File: config.mk
export PLATFORM = ihp-sg13g2
export DESIGN_NAME = arm7tdmi_decode_checker_sync_fifo
export DESIGN_NICKNAME = d
export VERILOG_FILES = /design/src/rtl/arm7tdmi_decode_checker_sync_fifo.sv
export SDC_FILE = /design/constraint.sdc
export NUM_CORES = 1
export LEC_CHECK = 0
export BUFFER_PORTS_ARGS = -buffer_cell sg13g2_buf_2
export CORE_UTILIZATION = 53
export DETAILED_ROUTE_END_ITERATION = 8
export PLACE_DENSITY = 0.84
export SLEW_MARGIN = 20
export SYNTH_ARGS = -nofsm -noshare
export SYNTH_HDL_FRONTEND = slang
export SYNTH_SLANG_ARGS = --single-unit
File: constraint.sdc
create_clock -name clk -period 1.6 [get_ports clk]
set_clock_uncertainty 0.15 [all_clocks]
set_input_delay 0.08 -clock clk [delete_from_list [all_inputs] [get_ports clk]]
set_output_delay 0.08 -clock clk [all_outputs]
set_load 0.05 [all_outputs]
File: src/rtl/arm7tdmi_decode_checker_sync_fifo.sv
// arm7tdmi_decode_checker_sync_fifo: synchronous FIFO with wrap-bit pointers and level output.
module arm7tdmi_decode_checker_sync_fifo #(
  parameter  int WIDTH = 6,
  parameter  int DEPTH = 8,
  localparam int AW    = $clog2(DEPTH)
) (
  input  logic             clk,
  input  logic             rst_n,
  input  logic             clear,
  input  logic             push,
  input  logic             pop,
  input  logic [WIDTH-1:0] wdata,
  output logic [WIDTH-1:0] rdata,
  output logic [AW:0]      level,
  output logic             full,
  output logic             empty
);
  logic [AW:0]      wr_q, rd_q, wr_d, rd_d;
  logic [WIDTH-1:0] mem_q [DEPTH];
  logic             do_push, do_pop;
  assign level   = wr_q - rd_q;
  assign full    = level == (AW+1)'(DEPTH);
  assign empty   = level == '0;
  assign do_push = push && !full && !clear;
  assign do_pop  = pop && !empty && !clear;
  assign rdata   = mem_q[rd_q[AW-1:0]];
  always_comb begin
    wr_d = clear ? '0 : do_push ? wr_q + 1'b1 : wr_q;
    rd_d = clear ? '0 : do_pop ? rd_q + 1'b1 : rd_q;
  end
  always_ff @(posedge clk or negedge rst_n) begin
    if (!rst_n) begin
      wr_q <= '0;
      rd_q <= '0;
    end else begin
      wr_q <= wr_d;
      rd_q <= rd_d;
    end
  end
  always_ff @(posedge clk) begin
    if (do_push) mem_q[wr_q[AW-1:0]] <= wdata;
  end
endmodule

# After elaboration in Yosys (flattened, before gate mapping)
# Memory sizes are Yosys's and may differ from the RTL's.
# Index checks and enable logic that the tools add are counted.
totals:
  ramBits: 48
  mem_count: 1
  inputBits: 11
  register_bits: 8
  output_inout_bits: 12
classes:
  reduce_logical: 10
  eq_ne: 1
  n_addsub: 3
  mux: 6
mem_list:
  columns: ["name", "words", "word_bits", "rd", "rd_ports_with_merged_regs", "wr", "line_no", "rtl"]
  rows:
  - ["mem_q", 8, 6, 1, 0, 1, "19", "logic [WIDTH-1:0] mem_q [DEPTH];"]
ops:
  columns: ["op", "count"]
  rows:
  - ["$mux W4", 4]
  - ["$add A4 B1 Y4 const B", 2]
  - ["$eq A4 B4 Y1 const B", 1]
  - ["$logic_and A1 B1 Y1", 4]
  - ["$logic_not A4 Y1", 1]
  - ["$reduce_bool A2 Y1", 2]
  - ["$sub A4 B4 Y4", 1]
  - ["$logic_not A1 Y1", 3]
  - ["$mux W1", 2]

# Logic depth before layout (Yosys ltp)
# Gate-level depths: netlist of run 1.
depth:
  ltp_word: 7
  depth_mapped: 7
  ltp_nobuf: 5

# Least setup slack after synthesis of run 1
# OpenSTA, ideal clock, no wires.
synth_path:
  path_type: "reg2reg"
  from: "register rd_q[2]"
  to: "memory mem_q[1][0]"
  stages_incl_launch_ff: 7
  t_required_ns: 1.328
  period_less_slack_ns: 1.469
  slack_ns: 0.131
  arrival_ns: 1.197
  setup_time_ns: 0.122
  path_cell_list: "dfrbpq_1 -> buf_16 -> xnor2_1 -> nand4_1 -> nand3_1 -> nor4_2 -> mux2_1"
synth_via:
  elab_chain_cells: 7
synth_rtl:
  columns: ["element", "line_no", "rtl"]
  rows:
  - ["from (decl)", "18", "logic [AW:0] wr_q, rd_q, wr_d, rd_d;"]
  - ["from (signal assigned)", "37", "rd_q <= rd_d;"]
  - ["$sub A4 B4 Y4", "21", "assign level = wr_q - rd_q;"]
  - ["$eq A4 B4 Y1", "22", "assign full = level == (AW+1)'(DEPTH);"]
  - ["$logic_not A1 Y1", "24", "assign do_push = push && !full && !clear;"]
  - ["$logic_and A1 B1 Y1 (2 in a row)", "24", null]
  - ["$mux W1", "41", "if (do_push) mem_q[wr_q[AW-1:0]] <= wdata;"]
  - ["$mux W1 (implied by the code)", "41", null]
  - ["to (decl)", "19", null]
# No other way between the ends.

# Worst setup path after layout of run 1
layout_path:
  from: "register wr_q[2]"
  to: "memory mem_q[5][0]"
layout_via:
  elab_chain_cells: 7
layout_rtl:
  columns: ["element", "line_no", "rtl"]
  rows:
  - ["from (decl)", "18", null]
  - ["from (signal assigned)", "36", "wr_q <= wr_d;"]
  - ["$sub A4 B4 Y4", "21", null]
  - ["$eq A4 B4 Y1", "22", null]
  - ["$logic_not A1 Y1", "24", null]
  - ["$logic_and A1 B1 Y1 (2 in a row)", "24", null]
  - ["$mux W1", "41", null]
  - ["$mux W1 (implied by the code)", "41", null]
# Parallel ways exist; a longest one is shown, timed or not.

==> impl_metrics.toml, run 1 <==
[run_status]
outcome = "completed"

[clocking]
root_buffer = "buf_4"
cts.sinks = 56
tritoncts = "done"
cts_max_level = 3
insertion_delay_ps = 230
clockBufferDepth = 2
clk_pin_slew_ps = 50
numCtsBuffers = 9

[floorplan]
top_level_ports = 23
num_rows = 25
taps = 0
die_w_microns = 132
die_h_microns = 132
core_area_sq_um = 9120
die_area_sq_um = 17500
start_util = 0.548

[yosys]
synth_area_sq_um = 5000
yosysSeqAreaShare = 0.549
synth_cell_type_count = 25
syn_area_per_cell_sq_um = 26.0
synthCells = 192
ys_warn_count = 1
ys_ff_latch = 56

[finish]
multi_input_area_sq_um = 2050
diodes = 0
nets = 306
layout-drive-gt1-share = 0.181
final_cells = 293
nFillCells = 414
seqCellArea_sq_um = 2750
area_growth_syn_to_layout_pct = 18.5

[grt]
grt_pass1_wl_microns = 12300
grt_max_degree = 9
grt_pass1_vias = 1827
antenna_found_initial = 0
grt.total_usage = 0.0647
grt_overflow = 0

[pwr]
power_uw = 3370
leakagePower_uw = 0.237
power.density_nw_per_um2 = 570
irDropWorstVdd_mv = 3.86

[placed_design]
finalWeightedCongestion = 0.461
placed_cells = 265
pre_cts_slack_ps = -35.3
dp_hpwl_microns = 5630
port_buffers = 22

[sta]
setup_viol = 0
worst_slew_pin_slew_ps = 322
fmax_ghz = 0.633
fin_tns_setup_ps = 0
period_share = 0.987
holdWs_ps = 63.6
hold_violations = 0
worst_slack_ps = 20.4
period_minus_slack_ps = 1580
relSlewSlack = 0.872
drv_fanout = 0
maxSlewViolCount = 0

[drt]
wire_per_inst_microns = 27.4
drt_iter0_drc = 89
dr_total_vias = 1705
wl_microns = 8030
first_pass_iters = 4
drc = 0
antenna_left = 0
viasPerCell = 5.82

[critical_path]
end_kind = "flop"
crit_type = "flop to flop"
crit_slowest_cell = "nand4_1"
critPathLaunchType = "flop"
r2r_start = "wr_q[2]"
cp_cell_sequence = "xnor2_1, nand4_1, buf_1, nand3_1, buf_1, nor2_2, buf_8, mux2_1"
slowest_delay_ps = 330
critPathArrivalTime_ps = 1540
startpoint = "wr_q[2]"
cp_common_cell = "buf_1"
critical_path.top_delay_family = "simple AND/OR/NAND/NOR gates"
crit_fanout = 6
critPathBufInv = 3
worstPathRequired_ps = 1560

[flow_run]
maxCapViolations = 0

[worst_hold_path]
min_path_type = "input pin to flop"
hold_start = "clear"
layer usage:
metal,routed length [microns],share of wire,track usage
Metal2,4360,0.54,0.163
Metal3,3480,0.43,0.103
Metal5,0,0,0
Metal4,191,0.024,0
logic make-up (layout without fill, tap and decap cells):
group	Yosys count	count (layout)	share of synthesized area
other	1	48	0.00145
buffers and inverters	14	68	0.0396
multiplexers	66	66	0.288
AND/OR/NAND/NOR	36	36	0.0726
AO/OA/AOI/OAI	5	5	0.00908
flip-flops	56	56	0.549
XOR/XNOR	14	14	0.0407
worst paths after layout:
path,end,slack [ps],cells after the start
min in group asynchronous,wr_q[3],320,2
min reg2reg,mem_q[2][2],170,1
max in group asynchronous,rd_q[2],950,2
min,mem_q[1][3],60,3
max reg2reg,mem_q[5][0],20,8
max,mem_q[5][0],20,8
through the flow:
stage	utilization	instance area, sq um
final	0.649	5920
after global routing	0.649	5920
after CTS	0.635	5790
after detailed placement	0.599	5460
after global placement	0.599	5460
after floorplan	-	5340
registers in the layout (all words and copies together), names as in the netlist:
register and count:
mem_q 48, rd_q 4, wr_q 4
synthesized netlist by cell type:
cell / instances / share of area
nor4_2: 2 / 0.0087
or2_1: 2 / 0.0036
xor2_1: 6 / 0.017
nor2_1: 8 / 0.012
and2_1: 1 / 0.0018
nor2b_1: 2 / 0.0036
o21ai_1: 2 / 0.0036
mux4_1: 12 / 0.092
xnor2_1: 8 / 0.023
mux2_1: 54 / 0.20
buf_8: 4 / 0.019
nand2b_1: 2 / 0.0036
nand4_1: 6 / 0.013
buf_2: 1 / 0.0018
nor2_2: 2 / 0.0044
buf_16: 1 / 0.0091
buf_1: 3 / 0.0044
nand3b_1: 1 / 0.0025
nor3_2: 2 / 0.0065
dfrbpq_1: 56 / 0.55
a21oi_1: 3 / 0.0054
nand3_1: 4 / 0.0073
nand2_1: 4 / 0.0058
tiehi: 1 / 0.0015
inv_1: 5 / 0.0054
cell usage in the layout, fill, tap and decap left out:
master | synthesis | routed
a21oi_1 | 3 | 3
and2_1 | 1 | 1
buf_1 | 3 | 12
buf_2 | 1 | 27
buf_4 | 0 | 10
buf_8 | 4 | 5
dfrbpq_1 | 56 | 54
dfrbpq_2 | 0 | 2
dlygate4sd3_1 | 0 | 9
inv_1 | 5 | 4
inv_2 | 0 | 1
mux2_1 | 54 | 54
mux4_1 | 12 | 12
nand2_1 | 4 | 4
nand2b_1 | 2 | 2
nand3_1 | 4 | 4
nand3b_1 | 1 | 1
nand4_1 | 6 | 6
nor2_1 | 8 | 7
nor2_2 | 2 | 3
nor2b_1 | 2 | 2
nor3_2 | 2 | 2
nor4_2 | 2 | 2
o21ai_1 | 2 | 2
or2_1 | 2 | 1
or2_2 | 0 | 1
tiehi | 1 | 48
xnor2_1 | 8 | 8
xor2_1 | 6 | 6
worst register-to-register path, delay by kind of cell, from the launching register on:
| kind | cells | stage delay, ps |
|---|---|---|
| xor gates and xnor gates | 1 | 140 |
| muxes | 1 | 140 |
| and+or+nand+nor | 3 | 440 |
| DFF | 1 | 250 |
| buffers and inverters | 3 | 340 |
power breakdown:
part	switching [uW]	internal [uW]	total (uW)
Clock	278	207	485
Sequential	66.4	2120	2190
Combinational	344	356	700
final cells by class:
class	instances	share of cell area
Tie cell	48	0.0588
Clock buffer	9	0.0221
Inverter	5	0.00490
Multi-Input combinational cell	121	0.347
Sequential cell	56	0.464
Timing Repair Buffer	54	0.103
timing repair:
item	4_1_cts	5_1_grt
setup buffers	4	6
endpoints found under the setup margin	19	42
endpoints found under the hold margin	61	0
pin swaps	2	8
hold buffers	9	0
gates cloned	0	0
gates resized for setup	3	9
Note: power is estimated with default switching activity, not from simulation.
==> run 2, diff against run 1 <==
Settings changed: ABC_AREA set to 1, HOLD_SLACK_MARGIN set to 0.1.
==> impl_metrics.toml, run 2 <==
[yosys]
yosys.area.top_type_share = 0.527
synth_ff_type = "dfrbpq_1"
synth_top_area_cell = "dfrbpq_1"
synth_area_sq_um = 5200
syn_area_per_cell_sq_um = 15.9
synth_cell_type_count = 27
ys_top_cells_by_count = "nand2_1 (84), dfrbpq_1 (56), o21ai_1 (38)"
ys_warn_count = 1
yosysSeqAreaShare = 0.527
ys_top_cells_by_area = "dfrbpq_1 (53%), nand2_1 (12%), o21ai_1 (6.6%), nand3_1 (5.1%), a221oi_1 (2.8%)"
ys_ff_latch = 56
synthCells = 328
yosysMostFrequentCell = "nand2_1"

[floorplan]
die_w_microns = 134
start_util = 0.560
taps = 0
top_level_ports = 23
core_area_sq_um = 9300
die_area_sq_um = 18000
die_h_microns = 134
num_rows = 25

[grt]
grt_max_degree = 9
grt.total_usage = 0.0741
grt_overflow = 0
antenna_found_initial = 0
grt_pass1_vias = 2576
grt_pass1_wl_microns = 15000

[placed_design]
port_buffers = 22
postPlaceCellArea_sq_um = 5800
placed_cells = 416
finalWeightedCongestion = 0.455
pre_cts_slack_ps = -22.2
dp_hpwl_microns = 7190

[drt]
wire_per_inst_microns = 22.0
drt_iter0_drc = 261
antenna_left = 0
drc = 0
wl_metal3_microns = 4320
dr_total_vias = 2699
wl_microns = 10300
first_pass_iters = 4
metal4_length_microns = 581
drt-metal2-wl_microns = 5360
viasPerCell = 5.79

[finish]
mostFrequentLayoutCells = "nand2_1 (70), dfrbpq_1 (50), tiehi (48)"
seqCellArea_sq_um = 2750
largest_reg_flops = 48
nFillCells = 433
layout-drive-gt1-share = 0.178
area_growth_syn_to_layout_pct = 24.2
multi_input_area_sq_um = 2140
final_cells = 466
layout_commonest_cell = "nand2_1"
diodes = 0
stdcell_area_sq_um = 6460
nets = 472

[sta]
holdWs_ps = 144
worst_slack_ps = -33.6
hold_violations = 0
period_share = 1.02
rsz0062_at_grt = "yes"
relSlewSlack = 0.923
worst_slew_pin_slew_ps = 193
period_minus_slack_ps = 1630
fmax_ghz = 0.612
maxSlewViolCount = 0
fin_tns_setup_ps = -103
setup_viol = 5
drv_fanout = 0

[clocking]
tritoncts = "done"
insertion_delay_ps = 240
cts_max_level = 3
cts.sinks = 56
clockBufferDepth = 2
clk_pin_slew_ps = 50
root_buffer = "buf_4"
numCtsBuffers = 9

[pwr]
power.density_nw_per_um2 = 717
irDropWorstVdd_mv = 7.85
leakagePower_uw = 0.215

[run_status]
outcome = "finished with violations"
violations = "setup timing"

[critical_path]
end_kind = "flop"
critPathArrivalTime_ps = 1600
critPathLaunchType = "flop"
crit_type = "flop to flop"
crit_fanout = 8
worstPathRequired_ps = 1560

[flow_run]
maxCapViolations = 0

[worst_hold_path]
min_path_type = "flop to flop"
==> run 2: changes by cell type after synthesis, moves of 6 or more <==
| cell | before | now |
|---|---|---|
| nand2_1 | 4 | 84 |
| mux2_1 | 54 | 5 |
| o21ai_1 | 2 | 38 |
| nand3_1 | 4 | 29 |
| inv_1 | 5 | 25 |
| mux4_1 | 12 | 0 |
| a221oi_1 | 0 | 10 |
| nor2_1 | 8 | 16 |
| a21oi_1 | 3 | 10 |
| nor3_1 | 0 | 6 |
==> run 2: final cells by class <==
class | count | area share
repair buffers | 88 | 0.133
inverters | 28 | 0.0275
multi-input cells | 230 | 0.332
flip-flops and latches | 56 | 0.426
clock buffers | 16 | 0.0281
tie cells | 48 | 0.0539
==> run 2: final timing paths <==
check	end	startpoint	slack, ps	cells after the start
min in group asynchronous	wr_q[0]	rst_n	310	2
setup reg to reg	mem_q[7][2]	wr_q[0]	-30	12
max in group asynchronous	rd_q[3]	rst_n	970	2
setup / recovery	mem_q[7][2]	wr_q[0]	-30	12
hold / removal	mem_q[7][0]	mem_q[7][0]	140	2
hold reg to reg	mem_q[7][0]	mem_q[7][0]	140	2
==> run 2: per-stage QoR <==
| step | util | power [uW] |
|---|---|---|
| 2_1_floorplan | - | 3500 |
| 3_3_place_gp | 0.623 | 3850 |
| 3_5_place_dp | 0.623 | 3880 |
| 4_1_cts | 0.665 | 4460 |
| 5_1_grt | 0.695 | 4850 |
| 6_report | 0.695 | 4630 |
==> run 2: layer usage <==
metal / vias to the layer above / share of wire / GRT usage
Metal3: 110 / 0.42 / 0.119
Metal1: 1369 / - / -
Metal2: 1220 / 0.52 / 0.184
Metal5: - / 0 / 0
Metal4: 0 / 0.057 / 0
==> run 2: logic make-up (layout without fill, tap and decap cells) <==
logic type,after synthesis,in the layout,share of synthesized area
muxes,5,5,0.0174
and+or+nand+nor,152,152,0.235
other,1,48,0.00139
xor gates and xnor gates,5,5,0.0139
buffers and inverters,41,132,0.0701
AOI/OAI and AO/OA,68,68,0.135
DFF,56,56,0.527
==> run 2: what timing repair did <==
action	CTS	global route
endpoints found under the hold margin	64	0
pin swaps	4	7
resized for setup	6	36
setup buffers	4	21
endpoints found under the setup margin	21	55
hold buffers	10	0
==> run 2: where the power goes <==
group	switching, uW	internal (uW)
clock	316	257
combinational	996	569
sequential	150	2350
==> run 2: critical path: stages (launching register included) <==
cell      delay, ps
dfrbpq_2        200
inv_2            60
nand2_2          70
a21oi_2          90
nand2_2          80
nand3_1          60
nand2_2          90
a21oi_2         180
buf_2           130
nand3_1         100
buf_4           120
buf_4            90
o21ai_1          90
